$ cat config.mk
export PLATFORM = asap7
export DESIGN_NAME = noc_vc_input_port
export DESIGN_NICKNAME = d
export VERILOG_FILES = /design/src/rtl/noc_vc_input_port_pkg.sv /design/src/rtl/noc_vc_fifo.sv /design/src/rtl/noc_vc_input_port.sv
export SDC_FILE = /design/constraint.sdc
export NUM_CORES = 1
export LEC_CHECK = 0
export BUFFER_PORTS_ARGS = -buffer_cell BUFx2_ASAP7_75t_R
export CAP_MARGIN = 10
export CORE_ASPECT_RATIO = 0.5
export CORE_MARGIN = 0.75
export CORE_UTILIZATION = 50
export CORNER = TC
export DETAILED_ROUTE_END_ITERATION = 10
export PLACE_DENSITY = 0.68
export SYNTH_ARGS = -nofsm -noshare
export SYNTH_HDL_FRONTEND = slang
export SYNTH_SLANG_ARGS = --single-unit
$ cat constraint.sdc
# times in ps, capacitances in fF
create_clock -name clk -period 907 [get_ports clk]
set_clock_uncertainty 5 [all_clocks]
set_input_delay 45.35 -clock clk [delete_from_list [all_inputs] [get_ports clk]]
set_output_delay 45.35 -clock clk [all_outputs]
set_load 0.5 [all_outputs]
$ cat src/rtl/noc_vc_input_port_pkg.sv
// Shared types for the virtual-channel router input port.
// Flit metadata, VC identifiers and the packet-arbiter state encoding.
package noc_vc_input_port_pkg;

    localparam int DEFAULT_NUM_VC     = 4;
    localparam int DEFAULT_DEPTH      = 4;
    localparam int DEFAULT_FLIT_WIDTH = 64;

    typedef logic [$clog2(DEFAULT_NUM_VC)-1:0] vc_id_t;

    typedef struct packed {
        logic head;
        logic tail;
    } flit_meta_t;

    typedef enum logic {
        IDLE   = 1'b0,
        LOCKED = 1'b1
    } arb_state_e;

endpackage

$ cat src/rtl/noc_vc_fifo.sv
// Single-VC first-word-fall-through FIFO; dout always shows the oldest entry.
// Push and pop in the same cycle keep count unchanged and preserve order.
module noc_vc_fifo #(
    parameter int DEPTH = 4,
    parameter int WIDTH = 66
) (
    input  logic                       clk,
    input  logic                       rst_n,
    input  logic                       push,
    input  logic                       pop,
    input  logic [WIDTH-1:0]           din,
    output logic [WIDTH-1:0]           dout,
    output logic                       empty,
    output logic                       full,
    output logic [$clog2(DEPTH):0]     count
);

    localparam int PTR_W = $clog2(DEPTH);
    localparam int CNT_W = PTR_W + 1;

    logic [WIDTH-1:0] mem [DEPTH];
    logic [PTR_W-1:0] wr_ptr;
    logic [PTR_W-1:0] rd_ptr;

    // Storage carries no reset; validity is tracked solely by count.
    always_ff @(posedge clk) begin
        if (push) begin
            mem[wr_ptr] <= din;
        end
    end

    always_ff @(posedge clk) begin
        if (!rst_n) begin
            wr_ptr <= '0;
            rd_ptr <= '0;
            count  <= '0;
        end else begin
            if (push) begin
                wr_ptr <= wr_ptr + 1'b1;
            end
            if (pop) begin
                rd_ptr <= rd_ptr + 1'b1;
            end
            case ({push, pop})
                2'b10:   count <= count + 1'b1;
                2'b01:   count <= count - 1'b1;
                default: count <= count;
            endcase
        end
    end

    assign dout  = mem[rd_ptr];
    assign empty = (count == '0);
    assign full  = (count == CNT_W'(DEPTH));

endmodule

$ cat src/rtl/noc_vc_input_port.sv
// Router input port: demultiplexes one flit link into per-VC FIFOs and serves them
// to the switch with wormhole locking, round-robin VC choice and upstream credits.
module noc_vc_input_port
    import noc_vc_input_port_pkg::*;
#(
    parameter int NUM_VC     = DEFAULT_NUM_VC,
    parameter int DEPTH      = DEFAULT_DEPTH,
    parameter int FLIT_WIDTH = DEFAULT_FLIT_WIDTH
) (
    input  logic                      clk,
    input  logic                      rst_n,
    input  logic                      in_valid,
    input  logic [$clog2(NUM_VC)-1:0] in_vc,
    input  logic [FLIT_WIDTH-1:0]     in_flit,
    input  logic                      in_head,
    input  logic                      in_tail,
    output logic                      out_valid,
    input  logic                      out_ready,
    output logic [$clog2(NUM_VC)-1:0] out_vc,
    output logic [FLIT_WIDTH-1:0]     out_flit,
    output logic                      out_head,
    output logic                      out_tail,
    output logic                      credit_valid,
    output logic [$clog2(NUM_VC)-1:0] credit_vc,
    output logic                      overflow_err,
    output logic                      pkt_err
);

    localparam int VC_W    = $clog2(NUM_VC);
    localparam int CNT_W   = $clog2(DEPTH) + 1;
    localparam int ENTRY_W = FLIT_WIDTH + 2;

    // Arbiter state; lock_vc doubles as the held candidate while hold is set.
    typedef struct packed {
        arb_state_e      state;
        logic            hold;
        logic [VC_W-1:0] lock_vc;
        logic [VC_W-1:0] last_grant;
    } arb_t;

    arb_t arb_q;
    arb_t arb_d;

    logic [ENTRY_W-1:0] fifo_dout  [NUM_VC];
    logic [CNT_W-1:0]   fifo_count [NUM_VC];
    logic [NUM_VC-1:0]  fifo_empty;
    logic [NUM_VC-1:0]  fifo_full;
    logic [NUM_VC-1:0]  fifo_push;
    logic [NUM_VC-1:0]  fifo_pop;

    logic [VC_W-1:0]       idx;
    logic [VC_W-1:0]       cand;
    logic                  cand_found;
    logic [VC_W-1:0]       sel_vc;
    flit_meta_t            sel_meta;
    logic [FLIT_WIDTH-1:0] sel_flit;
    logic                  handshake;
    logic                  orphan;
    logic                  pop_any;
    logic                  same_vc_pop;
    logic                  wr_accept;
    logic                  overflow_set;

    genvar g;
    generate
        for (g = 0; g < NUM_VC; g++) begin : g_vc
            assign fifo_push[g] = wr_accept && (in_vc == VC_W'(g));
            assign fifo_pop[g]  = pop_any && (sel_vc == VC_W'(g));

            noc_vc_fifo #(
                .DEPTH (DEPTH),
                .WIDTH (ENTRY_W)
            ) u_fifo (
                .clk   (clk),
                .rst_n (rst_n),
                .push  (fifo_push[g]),
                .pop   (fifo_pop[g]),
                .din   ({in_head, in_tail, in_flit}),
                .dout  (fifo_dout[g]),
                .empty (fifo_empty[g]),
                .full  (fifo_full[g]),
                .count (fifo_count[g])
            );
        end
    endgenerate

    // A write to a full VC still lands if that VC frees a slot on the same edge.
    always_comb begin
        same_vc_pop  = pop_any && (sel_vc == in_vc);
        wr_accept    = in_valid && ((fifo_count[in_vc] < CNT_W'(DEPTH)) || same_vc_pop);
        overflow_set = in_valid && fifo_full[in_vc] && !same_vc_pop;
    end

    // Round-robin search starting just after last_grant, unless a stalled offer is held.
    always_comb begin
        idx        = '0;
        cand       = '0;
        cand_found = 1'b0;
        if (arb_q.hold) begin
            cand       = arb_q.lock_vc;
            cand_found = 1'b1;
        end else begin
            for (int i = 1; i <= NUM_VC; i++) begin
                idx = arb_q.last_grant + VC_W'(i);
                if (!cand_found && !fifo_empty[idx]) begin
                    cand       = idx;
                    cand_found = 1'b1;
                end
            end
        end
    end

    always_comb begin
        sel_vc   = (arb_q.state == LOCKED) ? arb_q.lock_vc : cand;
        sel_meta = flit_meta_t'(fifo_dout[sel_vc][ENTRY_W-1 -: 2]);
        sel_flit = fifo_dout[sel_vc][FLIT_WIDTH-1:0];
    end

    // State register.
    always_ff @(posedge clk) begin
        if (!rst_n) begin
            arb_q <= '{state: IDLE, hold: 1'b0, lock_vc: '0, last_grant: VC_W'(NUM_VC - 1)};
        end else begin
            arb_q <= arb_d;
        end
    end

    // Next-state logic.
    always_comb begin
        arb_d      = arb_q;
        arb_d.hold = 1'b0;
        case (arb_q.state)
            IDLE: begin
                if (handshake) begin
                    arb_d.last_grant = cand;
                    arb_d.lock_vc    = cand;
                    if (!sel_meta.tail) begin
                        arb_d.state = LOCKED;
                    end
                end else if (out_valid) begin
                    arb_d.hold    = 1'b1;
                    arb_d.lock_vc = cand;
                end
            end
            LOCKED: begin
                if (handshake && sel_meta.tail) begin
                    arb_d.state = IDLE;
                end
            end
            default: arb_d.state = IDLE;
        endcase
    end

    // Output logic. Handshake: a flit moves on a clk edge with out_valid && out_ready;
    // once out_valid is high it stays high, with the same flit, until that edge.
    always_comb begin
        out_valid = 1'b0;
        orphan    = 1'b0;
        case (arb_q.state)
            IDLE: begin
                if (cand_found) begin
                    if (sel_meta.head) begin
                        out_valid = 1'b1;
                    end else begin
                        orphan = 1'b1;
                    end
                end
            end
            LOCKED:  out_valid = !fifo_empty[arb_q.lock_vc];
            default: out_valid = 1'b0;
        endcase
        out_vc    = sel_vc;
        out_flit  = sel_flit;
        out_head  = sel_meta.head;
        out_tail  = sel_meta.tail;
        handshake = out_valid && out_ready;
        pop_any   = handshake || orphan;
    end

    always_ff @(posedge clk) begin
        if (!rst_n) begin
            credit_valid <= 1'b0;
            credit_vc    <= '0;
            overflow_err <= 1'b0;
            pkt_err      <= 1'b0;
        end else begin
            credit_valid <= pop_any;
            credit_vc    <= sel_vc;
            if (overflow_set) begin
                overflow_err <= 1'b1;
            end
            if (orphan) begin
                pkt_err <= 1'b1;
            end
        end
    end

endmodule

# Word-level counts from Yosys, hierarchy flattened
# Memories as Yosys holds them, arrays and structs flattened. A register that Yosys moved wholly into a read port is not among the register bits.
# Cells that the tools add are included.
# totals
mem_count	4
input_bits	72
mem_bits_rw	1056
reg_bits	39
# mem_list
memory	words	width	rd	rd_clocked_by_memory_dff	write_ports	line	rtl
g_vc[0].u_fifo.mem	4	66	1	1	1	noc_vc_fifo.sv:21	logic [WIDTH-1:0] mem [DEPTH];
g_vc[1].u_fifo.mem	4	66	1	1	1	noc_vc_fifo.sv:21	
g_vc[2].u_fifo.mem	4	66	1	1	1	noc_vc_fifo.sv:21	
g_vc[3].u_fifo.mem	4	66	1	1	1	noc_vc_fifo.sv:21	
# classes
add_sub_neg	19
eq_ne	19
muxes	64
n_reduce_logical	41
bitwise	4
magnitude_cmp	9
# op_table
op	count
binary-select mux 66 bit (select 2 bit)	1
two-way mux 66 bit	2
two-way mux 1 bit	30
two-way mux 2 bit	15
one-hot mux 3 bit (2 select lines)	4
adder 2 x 1 -> 2 bit (second input constant)	9
less-than comparator 2 x 3 -> 1 bit (second input constant)	6
logical AND 1 bit	17
== test 2 bit (second input constant)	8
adder 3 x 1 -> 3 bit (second input constant)	4
binary-select mux 1 bit (select 2 bit)	6
== test 2 x 1 -> 1 bit (second input constant)	6
== test 3 bit (second input constant)	4
zero test 3 bit	4
subtractor 3 x 1 -> 3 bit (second input constant)	4
nonzero test 2 bit	5
two-way mux 3 bit	3
zero test 1 bit	8
binary-select mux 3 bit (select 2 bit)	1
greater-or-equal comparator 3 bit (second input constant)	2
inverter 2 -> 3 bit	2
adder 2 bit (second input constant)	2
zero test 2 bit	2
one-hot mux 1 bit (2 select lines)	2
6 further kinds	9

# Logic depth before layout (Yosys ltp)
# Gate-level depths: netlist (run 1).
# logic_depth
depth_word	33
mapped_depth	18
depth_no_buf	12

# Cells and area by module
# Synthesis (run 1) repeated with hierarchy kept, for this count alone.
# hier_totals
hier_cells	6218
area_unflattened_um2	763.190
# modules_own_cells
mod	area_per_inst_um2	instances	cells_each	seq_area_each_um2
noc_vc_fifo	176.622	4	1405	79.607
noc_vc_input_port	56.702	1	598	3.208

# Worst setup path after synthesis (run 1)
# Ideal clock, no wire load.
# synth_path
path_kind	flip-flop to flip-flop
from	reg g_vc[2].u_fifo.count[2]
to	mem g_vc[1].u_fifo.mem[3][52]
path_stages_with_launch	19
setup_slack_ps	369.0
n_path_buf	6
setup_ps	18.0
period_less_slack_ps	538.0
t_arrival_ps	515.0
path_cell_list	DFFHQNx1 AND3x1 BUFx6f AND4x1 AO221x1 OA211x2 OR2x2 BUFx6f INVx4 XNOR2x2 OA211x2 AOI21x1 BUFx3 OR4x1 BUFx3 BUFx12f BUFx12f NAND2x1 OA21x2
# synth_between
elab_chain_cells	33
elab_cells_between_ends	58
# synth_lines
element	line	rtl
from (decl)	noc_vc_fifo.sv:15	output logic [$clog2(DEPTH):0] count
from (signal assigned)	noc_vc_fifo.sv:45	2'b10: count <= count + 1'b1;
from (signal assigned)	noc_vc_fifo.sv:46	2'b01: count <= count - 1'b1;
from (signal assigned)	noc_vc_fifo.sv:47	default: count <= count;
zero test 3 bit	noc_vc_fifo.sv:53	assign empty = (count == '0);
binary-select mux 1 bit (select 2 bit)	noc_vc_input_port.sv:105	if (!cand_found && !fifo_empty[idx]) begin
two-way mux 1 bit (implied by the code)	noc_vc_input_port.sv:105	
two-way mux 1 bit	noc_vc_input_port.sv:105	
two-way mux 1 bit	noc_vc_input_port.sv:99	if (arb_q.hold) begin
zero test 1 bit	noc_vc_input_port.sv:105	
logical AND 1 bit	noc_vc_input_port.sv:105	
two-way mux 1 bit	noc_vc_input_port.sv:105	
[17 not listed]	--	
logical AND 1 bit	noc_vc_input_port.sv:176	handshake = out_valid && out_ready;
logical OR 1 bit	noc_vc_input_port.sv:177	pop_any = handshake || orphan;
logical AND 1 bit	noc_vc_input_port.sv:89	same_vc_pop = pop_any && (sel_vc == in_vc);
logical OR 1 bit (*)	noc_vc_input_port.sv:90	wr_accept = in_valid && ((fifo_count[in_vc] < CNT_W'(DEPTH)) || same_vc_pop);
logical AND 1 bit (*)	noc_vc_input_port.sv:90	
logical AND 1 bit (*)	noc_vc_input_port.sv:67	assign fifo_push[g] = wr_accept && (in_vc == VC_W'(g));
two-way mux 1 bit (*)	noc_vc_fifo.sv:27	if (push) begin
two-way mux 1 bit (implied by the code) (*)	noc_vc_fifo.sv:28	mem[wr_ptr] <= din;
to (decl)	noc_vc_fifo.sv:21	
# Every way passes the cells marked *; elsewhere a longest branch is shown, timed or not. The select of a mux whose other input is x is not followed.

# Worst setup path in the final report (run 1)
# layout_path
from	reg arb_q[0] (netlist bit)
to	out out_tail
# layout_between
elab_chain_cells	22
elab_cells_between_ends	36
# layout_lines
element	line	rtl
from (decl)	noc_vc_input_port.sv:41	arb_t arb_q;
from (signal assigned)	noc_vc_input_port.sv:122	arb_q <= '{state: IDLE, hold: 1'b0, lock_vc: '0, last_grant: VC_W'(NUM_VC - 1)};
from (signal assigned)	noc_vc_input_port.sv:124	arb_q <= arb_d;
adder 2 x 1 -> 2 bit	noc_vc_input_port.sv:104	idx = arb_q.last_grant + VC_W'(i);
binary-select mux 1 bit (select 2 bit)	noc_vc_input_port.sv:105	
two-way mux 1 bit (implied by the code)	noc_vc_input_port.sv:105	
two-way mux 1 bit	noc_vc_input_port.sv:105	
two-way mux 1 bit	noc_vc_input_port.sv:99	
zero test 1 bit	noc_vc_input_port.sv:105	
logical AND 1 bit	noc_vc_input_port.sv:105	
two-way mux 1 bit	noc_vc_input_port.sv:105	
[5 not listed]	--	
zero test 1 bit	noc_vc_input_port.sv:105	
logical AND 1 bit	noc_vc_input_port.sv:105	
two-way mux 2 bit (*)	noc_vc_input_port.sv:105	
two-way mux 2 bit (*)	noc_vc_input_port.sv:99	
two-way mux 2 bit (*)	noc_vc_input_port.sv:114	sel_vc = (arb_q.state == LOCKED) ? arb_q.lock_vc : cand;
inverter 2 -> 3 bit (implied by the code) (*)	noc_vc_input_port.sv:115	sel_meta = flit_meta_t'(fifo_dout[sel_vc][ENTRY_W-1 -: 2]);
binary-select mux 66 bit (select 2 bit) (*)	noc_vc_input_port.sv:115	
two-way mux 66 bit (*) (2 in a row)	--	
to (decl)	noc_vc_input_port.sv:22	output logic out_tail,
# Marked as above.

==> run_summary.xml, run 1 <==
<?xml version="1.0" encoding="UTF-8"?>
<metrics>
  <group name="pwr">
    <metric name="power.ir.vdd_worst" unit="mV">12.9</metric>
    <metric name="static-leakage-power" unit="nW">719</metric>
    <metric name="power.density_cell_area" unit="nW/µm²">9100</metric>
  </group>
  <group name="drt">
    <metric name="totalWireLength" unit="mm">16.2</metric>
    <metric name="avgViaCountPerCell" unit="">8.00</metric>
    <metric name="detail_route.first_pass.iterations" unit="">4</metric>
    <metric name="dr.first_iter.drc_count" unit="">1113</metric>
    <metric name="vias_after_detailed_routing" unit="">51131</metric>
    <metric name="post-route-drc-count" unit="">0</metric>
    <metric name="post_drt_antenna_nets" unit="">0</metric>
    <metric name="detail_route.wl_per_cell" unit="µm">2.53</metric>
  </group>
  <group name="worst_setup_path">
    <metric name="critical_path.endpoint_type" unit="">output pin</metric>
    <metric name="reg2regPathDepth" unit="">13</metric>
    <metric name="reg2reg_to" unit="">g_vc[3].u_fifo.mem[3][22]</metric>
    <metric name="rr_startpoint" unit="">arb_q[0]</metric>
    <metric name="worstPathArrival" unit="ps">781</metric>
    <metric name="critPathKind" unit="">register to output pin</metric>
    <metric name="cp-start-kind" unit="">register</metric>
    <metric name="crit_required" unit="ps">857</metric>
    <metric name="cp_max_fo" unit="">43</metric>
    <metric name="setup.reg_to_reg.worst_slack" unit="ps">134</metric>
  </group>
  <group name="timing">
    <metric name="report.final.hold_viol_count" unit="">0</metric>
    <metric name="worst-slew-pin-transition" unit="ps">328</metric>
    <metric name="fmax" unit="MHz">1200</metric>
    <metric name="timing.slew.headroom" unit="%">-2.57</metric>
    <metric name="setup-tns-final" unit="ps">0</metric>
    <metric name="rsz0062_at_grt" unit="">false</metric>
    <metric name="min_period_over_period" unit="%">91.7</metric>
    <metric name="drv_slew" unit="">12</metric>
    <metric name="crit_path_time_final" unit="ps">831</metric>
    <metric name="setup_viol" unit="">0</metric>
  </group>
  <group name="floorplan">
    <metric name="initial_utilization" unit="%">50.5</metric>
    <metric name="die-area" unit="µm²">1640</metric>
    <metric name="num_io_pins" unit="">146</metric>
    <metric name="core_area" unit="µm²">1500</metric>
    <metric name="rows" unit="">101</metric>
    <metric name="die_h" unit="µm">29.0</metric>
    <metric name="chipWidth" unit="µm">56.6</metric>
  </group>
  <group name="synthesis">
    <metric name="synth_cell_types" unit="">33</metric>
    <metric name="postSynthCellCount" unit="">6102</metric>
    <metric name="total_number_of_yosys_warnings" unit="">1</metric>
    <metric name="yosys_register_bits" unit="">1103</metric>
    <metric name="sequential_to_total_area_share_from_yosys_stat" unit="%">42.4</metric>
    <metric name="postSynthAreaPerCell" unit="µm²">0.124</metric>
    <metric name="synthesis.area" unit="µm²">758</metric>
    <metric name="syn_nets" unit="">6174</metric>
  </group>
  <group name="clock_network">
    <metric name="htree_levels" unit="">2</metric>
    <metric name="post-cts-setup-buffers" unit="">0</metric>
    <metric name="clock_tree.root_cell" unit="">BUFx16f_ASAP7_75t_R</metric>
    <metric name="cts_inserted_buffers" unit="">52</metric>
    <metric name="worst_skew_pair.late_latency" unit="ps">94</metric>
    <metric name="post_cts_resize_count" unit="">0</metric>
    <metric name="clock_tree_from_tritoncts" unit="">done</metric>
    <metric name="cts_sinks" unit="">1103</metric>
    <metric name="cts-root-to-sink-buffers" unit="">3</metric>
    <metric name="worst_setup_hold_path_clk_slew" unit="ps">21</metric>
  </group>
  <group name="outcome">
    <metric name="violated_checks" unit="">slew limit</metric>
    <metric name="run_status" unit="">finished, violations left</metric>
  </group>
  <group name="placed_design">
    <metric name="placed_cells" unit="">6114</metric>
    <metric name="numPortBuffers" unit="">145</metric>
    <metric name="final_wtd_congestion" unit="">0.572</metric>
    <metric name="dpl.hpwl" unit="mm">9.48</metric>
  </group>
  <group name="finish">
    <metric name="instances_no_fill" unit="">6390</metric>
    <metric name="area_growth" unit="%">3.75</metric>
    <metric name="antenna_cells_inserted" unit="">0</metric>
    <metric name="final_cell_mix" unit="">DFFHQNx1_ASAP7_75t_R (1,095), NAND2x1_ASAP7_75t_R (948), AO21x1_ASAP7_75t_R (882), NOR2x1_ASAP7_75t_R (670), INVx1_ASAP7_75t_R (569)</metric>
    <metric name="final_common_cell" unit="">DFFHQNx1_ASAP7_75t_R</metric>
    <metric name="final_net_count" unit="">6115</metric>
    <metric name="finish.utilization" unit="%">52.4</metric>
    <metric name="drive_gt1_share" unit="%">25.5</metric>
  </group>
  <group name="min_path">
    <metric name="hold_path_class" unit="">input pin to register</metric>
    <metric name="worst_hold_path.endpoint" unit="">g_vc[1].u_fifo.mem[2][1]</metric>
    <metric name="timing.hold.worst_path_depth" unit="">3</metric>
    <metric name="worstHoldStart" unit="">in_flit[1]</metric>
  </group>
  <group name="global_routing">
    <metric name="grt.total_usage" unit="%">11.5</metric>
    <metric name="grt_max_degree" unit="">134</metric>
    <metric name="grt_pass1_wl" unit="mm">24.6</metric>
    <metric name="grt-ovfl-total" unit="">0</metric>
    <metric name="grt_pass1_vias" unit="">46100</metric>
  </group>
  <group name="flow_run">
    <metric name="maxCapViolations" unit="">0</metric>
  </group>
</metrics>
==> synth_stat cells <==
cell                     n  share of area, %
XOR2x2_ASAP7_75t_R       1             0.021
AO21x2_ASAP7_75t_R       1             0.013
AND3x2_ASAP7_75t_R       1             0.013
OR2x2_ASAP7_75t_R        9              0.10
NAND3x1_ASAP7_75t_R      3             0.063
XNOR2x1_ASAP7_75t_R      1             0.023
DFFHQNx1_ASAP7_75t_R  1103                42
OR5x1_ASAP7_75t_R        1             0.015
OAI21x1_ASAP7_75t_R     75               1.2
INVx1_ASAP7_75t_R      573               3.3
AO21x1_ASAP7_75t_R     882                10
BUFx2_ASAP7_75t_R      389               3.7
AND2x2_ASAP7_75t_R      38              0.44
AND4x1_ASAP7_75t_R      27              0.36
BUFx4f_ASAP7_75t_R       2             0.031
AO221x1_ASAP7_75t_R      6              0.12
AND5x1_ASAP7_75t_R       3             0.046
INVx4_ASAP7_75t_R        1             0.012
XNOR2x2_ASAP7_75t_R     16              0.34
NAND2x1_ASAP7_75t_R    948                11
OR3x1_ASAP7_75t_R      139               1.6
OA31x2_ASAP7_75t_R       1             0.029
OR4x1_ASAP7_75t_R       18              0.24
BUFx6f_ASAP7_75t_R       8              0.15
OA211x2_ASAP7_75t_R    471               7.2
AND3x1_ASAP7_75t_R      86              0.99
BUFx12f_ASAP7_75t_R     20              0.69
AOI21x1_ASAP7_75t_R     11              0.17
AOI211x1_ASAP7_75t_R     1             0.023
OA21x2_ASAP7_75t_R     473               6.4
INVx2_ASAP7_75t_R        1            0.0077
BUFx3_ASAP7_75t_R      123               1.4
NOR2x1_ASAP7_75t_R     670               7.7
==> power by group <==
part           total [mW]  internal, mW  switching, mW  leakage, nW
logic                3.47          1.90           1.57          430
clock network        1.18         0.680          0.503         45.5
registers            2.51          2.16          0.345          243
total                7.16          4.74           2.41          719
==> repair_timing <==
action                                  in CTS  in global routing
endpoints found under the hold margin     1059                  0
hold buffers                               179                  0
endpoints found under the setup margin       0                  0
==> critical path, cell delays in order, from the launching register on <==
cell and delay (ps):
DFFHQNx1_ASAP7_75t_R 90, INVx1_ASAP7_75t_R 52, AND4x1_ASAP7_75t_R 30, OR5x1_ASAP7_75t_R 48, OR3x1_ASAP7_75t_R 35, OAI21x1_ASAP7_75t_R 14
BUFx3_ASAP7_75t_R 40, INVx3_ASAP7_75t_R 44, BUFx3_ASAP7_75t_R 79, OA211x2_ASAP7_75t_R 95, AO21x1_ASAP7_75t_R 31, BUFx2_ASAP7_75t_R 23
==> worst max-delay path by stage <==
stage	start	endpoint	cells after the start
after floorplan	g_vc[2].u_fifo.count[2]	g_vc[1].u_fifo.mem[3][52]	18
after global placement	arb_q[0]	g_vc[2].u_fifo.mem[2][26]	13
after detailed placement	arb_q[0]	g_vc[3].u_fifo.mem[3][24]	12
after CTS	arb_q[0]	out_tail	11
after global routing	arb_q[0]	out_tail	11
final	arb_q[0]	out_tail	11
==> metrics by stage <==
step	total power [mW]	setup WS [ps]	hold slack [ps]	instance area (µm²)
after floorplan	5.32	369	44.6	758
after CTS	7.18	105	0.122	786
after detailed placement	6.01	162	47.2	744
final	7.16	75.6	12.3	787
after global routing	7.40	56.6	3.29	787
after global placement	5.99	168	46.4	744
==> per-layer routing <==
layer	wire length (µm)	up-vias	GRT usage [%]
M6	0	0	0
M1	-	19846	-
M3	7880	2686	24.4
M5	279	0	1.30
M4	1480	285	1.46
M7	0	-	0
M2	6530	28314	28.7
==> cell families (layout without fill, tap and decap cells) <==
group                  count (synthesis)  count (layout)  synth area share, %
AO/OA/AOI/OAI                       1921            1921                 25.3
buffers and inverters               1117            1100                 9.36
flip-flops                          1103            1103                 42.4
XOR/XNOR                              18              18                0.383
AND/OR/NAND/NOR                     1943            1943                 22.5
==> sequential cells by signal (all words and copies together) (netlist names), named ones only <==
signal and flops:
g_vc.u_fifo.mem 1056, g_vc.u_fifo.count 12, g_vc.u_fifo.rd_ptr 8, g_vc.u_fifo.wr_ptr 8
arb_q 6, credit_vc 2, credit_valid 1, overflow_err 1
pkt_err 1
==> final cells by class <==
| cell class | count | area (µm²) |
|---|---|---|
| Clock buffer | 83 | 27.5 |
| Clock inverter | 13 | 1.71 |
| Fill cell | 7496 | 714 |
| Timing Repair Buffer | 429 | 35.8 |
| Sequential cell | 1103 | 322 |
| Inverter | 575 | 25.3 |
| Tap cell | 305 | 8.89 |
| Multi-Input combinational cell | 3882 | 366 |
No activity file was read; power rests on OpenSTA's default activity.
==> run 2: changes to the inputs <==
--- a/config.mk
+++ b/config.mk
@@ -7,12 +7,14 @@
 export LEC_CHECK = 0
 export BUFFER_PORTS_ARGS = -buffer_cell BUFx2_ASAP7_75t_R
 export CAP_MARGIN = 10
+export CELL_PAD_IN_SITES_DETAIL_PLACEMENT = 1
+export CELL_PAD_IN_SITES_GLOBAL_PLACEMENT = 1
 export CORE_ASPECT_RATIO = 0.5
 export CORE_MARGIN = 0.75
 export CORE_UTILIZATION = 50
 export CORNER = TC
 export DETAILED_ROUTE_END_ITERATION = 10
-export PLACE_DENSITY = 0.68
+export PLACE_DENSITY = 0.82
 export SYNTH_ARGS = -nofsm -noshare
 export SYNTH_HDL_FRONTEND = slang
 export SYNTH_SLANG_ARGS = --single-unit
==> run 2 against run 1 <==
Effect of this change: the run still ends with slew limit unresolved; global-route usage grew 0.56 points; core utilization up 0.10 points; first-iteration DRC count up 12%; hold slack lost 1.3 ps; sequential share of layout area decreased by 0.080 points; via count is 0.50% higher; worst setup slack gained 49 ps; combinational power hardly changed.
==> run_summary.xml, run 2 (same netlist as run 1, synthesis figures left out) <==
<?xml version="1.0" encoding="UTF-8"?>
<metrics>
  <group name="clock_network">
    <metric name="cts-root-to-sink-buffers" unit="">3</metric>
    <metric name="clock_tree.root_cell" unit="">BUFx16f_ASAP7_75t_R</metric>
    <metric name="post_cts_resize_count" unit="">0</metric>
    <metric name="clock_tree_from_tritoncts" unit="">done</metric>
    <metric name="post_cts_hold_buffer_count" unit="">181</metric>
    <metric name="post-cts-setup-buffers" unit="">0</metric>
    <metric name="cts_inserted_buffers" unit="">53</metric>
    <metric name="worst_skew_pair.late_latency" unit="ps">97</metric>
    <metric name="worst_setup_hold_path_clk_slew" unit="ps">21</metric>
    <metric name="cts_sinks" unit="">1103</metric>
    <metric name="htree_levels" unit="">2</metric>
  </group>
  <group name="timing">
    <metric name="drv_slew" unit="">65</metric>
    <metric name="fmax" unit="MHz">1280</metric>
    <metric name="crit_path_time_final" unit="ps">782</metric>
    <metric name="worst-slew-pin-transition" unit="ps">355</metric>
    <metric name="min_period_over_period" unit="%">86.2</metric>
    <metric name="setup_viol" unit="">0</metric>
    <metric name="timing.slew.headroom" unit="%">-11.0</metric>
    <metric name="rsz0062_at_grt" unit="">false</metric>
    <metric name="report.final.hold_viol_count" unit="">0</metric>
    <metric name="setup-tns-final" unit="ps">0</metric>
  </group>
  <group name="finish">
    <metric name="largest_reg_flops" unit="">1056</metric>
    <metric name="largest_registers" unit="">g_vc.u_fifo.mem x1056, g_vc.u_fifo.count x12</metric>
    <metric name="final_cell_mix" unit="">DFFHQNx1_ASAP7_75t_R (1,095), NAND2x1_ASAP7_75t_R (948), AO21x1_ASAP7_75t_R (882), NOR2x1_ASAP7_75t_R (670), INVx1_ASAP7_75t_R (569)</metric>
    <metric name="largest_register" unit="">g_vc.u_fifo.mem</metric>
    <metric name="final_net_count" unit="">6114</metric>
    <metric name="drive_gt1_share" unit="%">25.5</metric>
    <metric name="count_of_fill_cells_added_during_filler_insertion" unit="">10001</metric>
    <metric name="final_common_cell" unit="">DFFHQNx1_ASAP7_75t_R</metric>
    <metric name="area_growth" unit="%">3.96</metric>
    <metric name="multi_input_area" unit="µm²">366</metric>
    <metric name="antenna_cells_inserted" unit="">0</metric>
    <metric name="ff_latch_area" unit="µm²">322</metric>
  </group>
  <group name="floorplan">
    <metric name="initial_utilization" unit="%">50.5</metric>
    <metric name="die_h" unit="µm">29.0</metric>
    <metric name="die-area" unit="µm²">1640</metric>
    <metric name="rows" unit="">101</metric>
    <metric name="core_area" unit="µm²">1500</metric>
    <metric name="num_io_pins" unit="">146</metric>
    <metric name="chipWidth" unit="µm">56.6</metric>
  </group>
  <group name="pwr">
    <metric name="static-leakage-power" unit="nW">722</metric>
    <metric name="power.ir.vdd_worst" unit="mV">9.37</metric>
    <metric name="power" unit="mW">7.25</metric>
    <metric name="power.density_cell_area" unit="nW/µm²">9200</metric>
  </group>
  <group name="drt">
    <metric name="detailroute.wirelength.m3" unit="mm">8.64</metric>
    <metric name="detail_route.wl_per_cell" unit="µm">2.65</metric>
    <metric name="avgViaCountPerCell" unit="">8.04</metric>
    <metric name="vias_after_detailed_routing" unit="">51389</metric>
    <metric name="totalWireLength" unit="mm">17.0</metric>
    <metric name="detail_route.first_pass.iterations" unit="">6</metric>
    <metric name="detailed_routing_wirelength_on_m2" unit="mm">6.72</metric>
    <metric name="post_drt_antenna_nets" unit="">0</metric>
    <metric name="post-route-drc-count" unit="">0</metric>
    <metric name="wl_m4" unit="mm">1.30</metric>
    <metric name="dr.first_iter.drc_count" unit="">1241</metric>
  </group>
  <group name="global_routing">
    <metric name="grt_pass1_wl" unit="mm">25.9</metric>
    <metric name="grt_pass1_vias" unit="">49147</metric>
    <metric name="grt.total_usage" unit="%">12.1</metric>
    <metric name="grt-ovfl-total" unit="">0</metric>
    <metric name="grt_max_degree" unit="">134</metric>
  </group>
  <group name="worst_setup_path">
    <metric name="critical_path.endpoint_type" unit="">register</metric>
    <metric name="critPathKind" unit="">register to register</metric>
    <metric name="crit_required" unit="ps">975</metric>
    <metric name="cp_max_fo" unit="">60</metric>
    <metric name="worstPathArrival" unit="ps">850</metric>
    <metric name="cp-start-kind" unit="">register</metric>
  </group>
  <group name="min_path">
    <metric name="hold_path_class" unit="">input pin to register</metric>
  </group>
  <group name="outcome">
    <metric name="run_status" unit="">finished, violations left</metric>
    <metric name="violated_checks" unit="">slew limit</metric>
  </group>
  <group name="placed_design">
    <metric name="dpl.hpwl" unit="mm">10.0</metric>
    <metric name="final_wtd_congestion" unit="">0.542</metric>
    <metric name="numPortBuffers" unit="">145</metric>
  </group>
  <group name="flow_run">
    <metric name="maxCapViolations" unit="">0</metric>
  </group>
</metrics>
run 2: per-stage QoR:
stage	cell area, µm²	setup WS, ps	instances	util, %	hold slack [ps]
2_1_floorplan	758	369	6102	-	44.6
3_3_place_gp	744	169	6109	49.6	47.1
3_5_place_dp	744	152	6109	49.6	48.8
4_1_cts	787	144	6389	52.5	0.0121
5_1_grt	788	101	6391	52.5	5.21
6_report	788	125	6391	52.5	10.9
run 2: final cells by class:
type / count / share of cell area (%)
Tap cell: 305 / 1.13
Timing Repair Buffer: 427 / 4.58
Multi-Input combinational cell: 3882 / 46.4
Clock buffer: 91 / 3.78
Inverter: 575 / 3.21
Clock inverter: 8 / 0.0906
Sequential cell: 1103 / 40.8
run 2: worst paths after layout:
| kind | startpoint | to | slack [ps] | cells after the start |
|---|---|---|---|---|
| setup reg to reg | arb_q[0] | g_vc[0].u_fifo.mem[3][26] | 125 | 13 |
| setup / recovery | arb_q[0] | g_vc[0].u_fifo.mem[3][26] | 125 | 13 |
| hold reg to reg | g_vc[3].u_fifo.mem[0][5] | g_vc[3].u_fifo.mem[0][5] | 48 | 1 |
| hold / removal | in_flit[17] | g_vc[0].u_fifo.mem[1][17] | 11 | 3 |
run 2: layer usage:
metal / up-vias / global-route usage (%) / share of wire [%]
M1: 19847 / - / -
M2: 29017 / 28.8 / 40
M3: 2251 / 26.7 / 51
M4: 265 / 1.56 / 7.7
M5: 5 / 1.35 / 1.6
M6: 4 / 0 / 0.059
M7: - / 0 / 0
run 2: where the power goes:
| part | switching [mW] | total [mW] | internal [mW] |
|---|---|---|---|
| clock network | 0.504 | 1.23 | 0.728 |
| logic | 1.59 | 3.50 | 1.91 |
| registers | 0.355 | 2.52 | 2.16 |
run 2: critical path, stage by stage, from the launching register on:
cell                  delay (ps)
DFFHQNx1_ASAP7_75t_R          89
INVx1_ASAP7_75t_R             53
AO21x1_ASAP7_75t_R            34
AO221x1_ASAP7_75t_R           41
OA211x2_ASAP7_75t_R           40
OR2x2_ASAP7_75t_R             33
INVx5_ASAP7_75t_R             43
AOI211x1_ASAP7_75t_R          58
OAI21x1_ASAP7_75t_R           31
AOI21x1_ASAP7_75t_R           44
OR4x1_ASAP7_75t_R            122
BUFx10_ASAP7_75t_R            71
NAND2x1_ASAP7_75t_R           26
OA21x2_ASAP7_75t_R            25
==> run 3: changes to the inputs <==
--- a/config.mk
+++ b/config.mk
@@ -17,4 +17,6 @@
 export PLACE_DENSITY = 0.82
 export SYNTH_ARGS = -nofsm -noshare
 export SYNTH_HDL_FRONTEND = slang
+export SYNTH_HIERARCHICAL = 1
+export SYNTH_MINIMUM_KEEP_SIZE = 0
 export SYNTH_SLANG_ARGS = --single-unit
==> run 3 against run 2 <==
Effect of this change: the flow now finishes without violations; sequential share of layout area is essentially flat; critical path depth is 1 lower; maximum frequency increased by 0.26%; die area up 0.62%; clock power about the same; design area hardly changed; worst setup slack improved by 2.0 ps; sequential power rose by 3%; sequential cell count is the same; routed wire length grew 1.3%; via count grew 0.81%; largest cell class unchanged; largest power group unchanged.
==> run_summary.xml, run 3 <==
<?xml version="1.0" encoding="UTF-8"?>
<metrics>
  <group name="finish">
    <metric name="largest_reg_flops" unit="">1056</metric>
    <metric name="final_common_cell" unit="">AO21x1_ASAP7_75t_R</metric>
    <metric name="drive_gt1_share" unit="%">18.3</metric>
    <metric name="finish.utilization" unit="%">51.8</metric>
    <metric name="final_area" unit="µm²">788</metric>
    <metric name="final_cell_mix" unit="">AO21x1_ASAP7_75t_R (1,658), NOR2x1_ASAP7_75t_R (1,323), DFFHQNx1_ASAP7_75t_R (1,095), INVx1_ASAP7_75t_R (575), BUFx2_ASAP7_75t_R (335)</metric>
    <metric name="antenna_cells_inserted" unit="">0</metric>
    <metric name="count_of_fill_cells_added_during_filler_insertion" unit="">10281</metric>
    <metric name="largest_registers" unit="">g_vc.u_fifo/mem x1056, g_vc.u_fifo/count x12</metric>
    <metric name="largest_register" unit="">g_vc.u_fifo/mem</metric>
    <metric name="final_net_count" unit="">6276</metric>
    <metric name="area_growth" unit="%">3.26</metric>
  </group>
  <group name="timing">
    <metric name="fmax" unit="MHz">1280</metric>
    <metric name="worst-slew-pin-transition" unit="ps">320</metric>
    <metric name="setup-tns-final" unit="ps">0</metric>
    <metric name="crit_path_time_final" unit="ps">780</metric>
    <metric name="rsz0062_at_grt" unit="">false</metric>
    <metric name="worst_slack" unit="ps">127</metric>
    <metric name="drv_slew" unit="">0</metric>
    <metric name="setup_viol" unit="">0</metric>
    <metric name="hold-worst-slack" unit="ps">10.9</metric>
    <metric name="min_period_over_period" unit="%">86.0</metric>
    <metric name="report.final.hold_viol_count" unit="">0</metric>
    <metric name="timing.slew.headroom" unit="%">0.0836</metric>
  </group>
  <group name="drt">
    <metric name="vias_after_detailed_routing" unit="">51805</metric>
    <metric name="detail_route.first_pass.iterations" unit="">6</metric>
    <metric name="post-route-drc-count" unit="">0</metric>
    <metric name="post_drt_antenna_nets" unit="">0</metric>
    <metric name="totalWireLength" unit="mm">17.2</metric>
    <metric name="detail_route.wl_per_cell" unit="µm">2.62</metric>
    <metric name="dr.first_iter.drc_count" unit="">1166</metric>
    <metric name="avgViaCountPerCell" unit="">7.90</metric>
  </group>
  <group name="synthesis">
    <metric name="yosys_register_bits" unit="">1103</metric>
    <metric name="synth_cell_types" unit="">37</metric>
    <metric name="sequential_to_total_area_share_from_yosys_stat" unit="%">42.1</metric>
    <metric name="asyncSetResetFlopFracSynth" unit="%">0</metric>
    <metric name="yosysTopAreaCellShare" unit="%">42.1</metric>
    <metric name="netlist.top_cell.by_area" unit="">DFFHQNx1_ASAP7_75t_R</metric>
    <metric name="synthesis.area" unit="µm²">763</metric>
    <metric name="synth-main-ff-cell" unit="">DFFHQNx1_ASAP7_75t_R</metric>
    <metric name="syn_nets" unit="">6290</metric>
    <metric name="total_number_of_yosys_warnings" unit="">36</metric>
    <metric name="postSynthCellCount" unit="">6218</metric>
    <metric name="post_synth_main_area_contributors" unit="">DFFHQNx1_ASAP7_75t_R (42%), AO21x1_ASAP7_75t_R (19%), NOR2x1_ASAP7_75t_R (15%)</metric>
    <metric name="postSynthAreaPerCell" unit="µm²">0.123</metric>
    <metric name="yosys-top-cells-count" unit="">AO21x1_ASAP7_75t_R (1,658), NOR2x1_ASAP7_75t_R (1,323), DFFHQNx1_ASAP7_75t_R (1,103), INVx1_ASAP7_75t_R (579), NAND2x1_ASAP7_75t_R (281)</metric>
    <metric name="post-synth-top-count-cell" unit="">AO21x1_ASAP7_75t_R</metric>
  </group>
  <group name="global_routing">
    <metric name="grt_pass1_wl" unit="mm">26.3</metric>
    <metric name="grt-ovfl-total" unit="">0</metric>
    <metric name="grt.total_usage" unit="%">12.1</metric>
    <metric name="grt_pass1_vias" unit="">49962</metric>
    <metric name="grt_max_degree" unit="">136</metric>
  </group>
  <group name="worst_setup_path">
    <metric name="critical_path.endpoint_type" unit="">output pin</metric>
    <metric name="worst_path_max_delay_cell" unit="">BUFx3_ASAP7_75t_R</metric>
    <metric name="timing.critical_path.cells" unit="">AND3x1 -&gt; INVx1 -&gt; AND2x2 -&gt; OA222x2 -&gt; AO211x2 -&gt; OAI21x1 -&gt; BUFx6f -&gt; INVx3 -&gt; BUFx3 -&gt; OR3x1 -&gt; OA21x2 -&gt; BUFx2</metric>
    <metric name="cp-start-kind" unit="">register</metric>
    <metric name="cp_slowest_stage_delay" unit="ps">73</metric>
    <metric name="worstPathArrival" unit="ps">730</metric>
    <metric name="critPathKind" unit="">register to output pin</metric>
    <metric name="crit_required" unit="ps">857</metric>
    <metric name="cp_max_fo" unit="">69</metric>
  </group>
  <group name="floorplan">
    <metric name="initial_utilization" unit="%">50.2</metric>
    <metric name="num_io_pins" unit="">146</metric>
    <metric name="chipWidth" unit="µm">56.8</metric>
    <metric name="rows" unit="">102</metric>
    <metric name="die_h" unit="µm">29.1</metric>
    <metric name="die-area" unit="µm²">1650</metric>
    <metric name="core_area" unit="µm²">1520</metric>
  </group>
  <group name="placed_design">
    <metric name="dpl.hpwl" unit="mm">9.87</metric>
    <metric name="numPortBuffers" unit="">145</metric>
    <metric name="final_wtd_congestion" unit="">0.556</metric>
    <metric name="placed_cell_area" unit="µm²">745</metric>
    <metric name="placement.setup.worst_slack" unit="ps">168</metric>
  </group>
  <group name="flow_run">
    <metric name="maxCapViolations" unit="">0</metric>
  </group>
  <group name="pwr">
    <metric name="static-leakage-power" unit="nW">700</metric>
    <metric name="power.density_cell_area" unit="nW/µm²">9950</metric>
    <metric name="power.ir.vdd_worst" unit="mV">8.40</metric>
  </group>
  <group name="clock_network">
    <metric name="worst_skew_pair.late_latency" unit="ps">97</metric>
    <metric name="clock_tree.root_cell" unit="">BUFx16f_ASAP7_75t_R</metric>
    <metric name="cts_inserted_buffers" unit="">52</metric>
    <metric name="post-cts-setup-buffers" unit="">0</metric>
    <metric name="cts-root-to-sink-buffers" unit="">3</metric>
    <metric name="clock_tree_from_tritoncts" unit="">done</metric>
    <metric name="worst_setup_hold_path_clk_slew" unit="ps">20</metric>
    <metric name="cts_sinks" unit="">1103</metric>
    <metric name="htree_levels" unit="">2</metric>
  </group>
  <group name="outcome">
    <metric name="run_status" unit="">finished, final reports clean</metric>
  </group>
  <group name="min_path">
    <metric name="hold_path_class" unit="">input pin to register</metric>
  </group>
</metrics>
-- run 3: layout make-up --
class / instances / area (µm²) / area share, %
inverters: 587 / 26.0 / 3.29
clock buffers: 83 / 27.8 / 3.52
repair buffers: 394 / 31.8 / 4.04
flip-flops and latches: 1103 / 322 / 40.8
well taps: 308 / 8.98 / 1.14
clock inverters: 15 / 2.42 / 0.307
multi-input cells: 4066 / 369 / 46.9
-- run 3: final timing paths --
path,slack (ps),depth (start not counted),start,to
worst min register to register,62,2,g_vc[1].u_fifo/rd_ptr[1],register
worst min-delay path,11,3,in_flit[54],g_vc[2].u_fifo/mem[0][54]
worst max register to register,146,15,g_vc[3].u_fifo/count[1],g_vc[0].u_fifo/mem[2][11]
worst max-delay path,127,12,g_vc[2].u_fifo/count[0],out_flit[10]
-- run 3: timing repair --
item / 4_1_cts / 5_1_grt
gates resized for setup: 0 / 0
hold endpoints to repair: 1056 / 0
endpoints found under the setup margin: 0 / 0
hold buffers: 182 / 0
-- run 3: worst max-delay path: cells and delay by family, from the launching register on --
| kind | cells | cell delay, ps |
|---|---|---|
| buf+inv | 5 | 241 |
| compound gates | 4 | 110 |
| simple gates | 3 | 147 |
| flops | 1 | 73 |
-- run 3: layer usage --
layer | track usage (%) | vias up | routed length (µm) | part of all wire, %
M7 | 0 | - | 0 | 0
M6 | 0 | 0 | 0 | 0
M5 | 1.24 | 0 | 234 | 1.4
M4 | 1.53 | 290 | 1320 | 7.7
M3 | 26.8 | 2216 | 8800 | 51
M2 | 28.7 | 29152 | 6820 | 40
M1 | - | 20147 | - | -
-- run 3: through the flow --
stage | instances | total power, mW
5_1_grt | 6556 | 8.11
2_1_floorplan | 6218 | 5.88
3_5_place_dp | 6276 | 6.68
3_3_place_gp | 6276 | 6.62
6_report | 6556 | 7.84
4_1_cts | 6556 | 7.87
-- run 3: kinds of logic (layout without fill, tap and decap cells) --
family                    after synthesis  after routing  share of synthesized area [%]
AOI/OAI and AO/OA                    2055           2055                           25.1
xor gates and xnor gates               13             13                          0.273
buffers and inverters                1049           1079                           9.47
DFF                                  1103           1103                           42.1
and+or+nand+nor                      1998           1998                           23.1
-- run 3: power breakdown --
part / switching (mW) / internal (mW)
Clock: 0.513 / 0.689
Combinational: 1.83 / 2.20
Sequential: 0.368 / 2.24
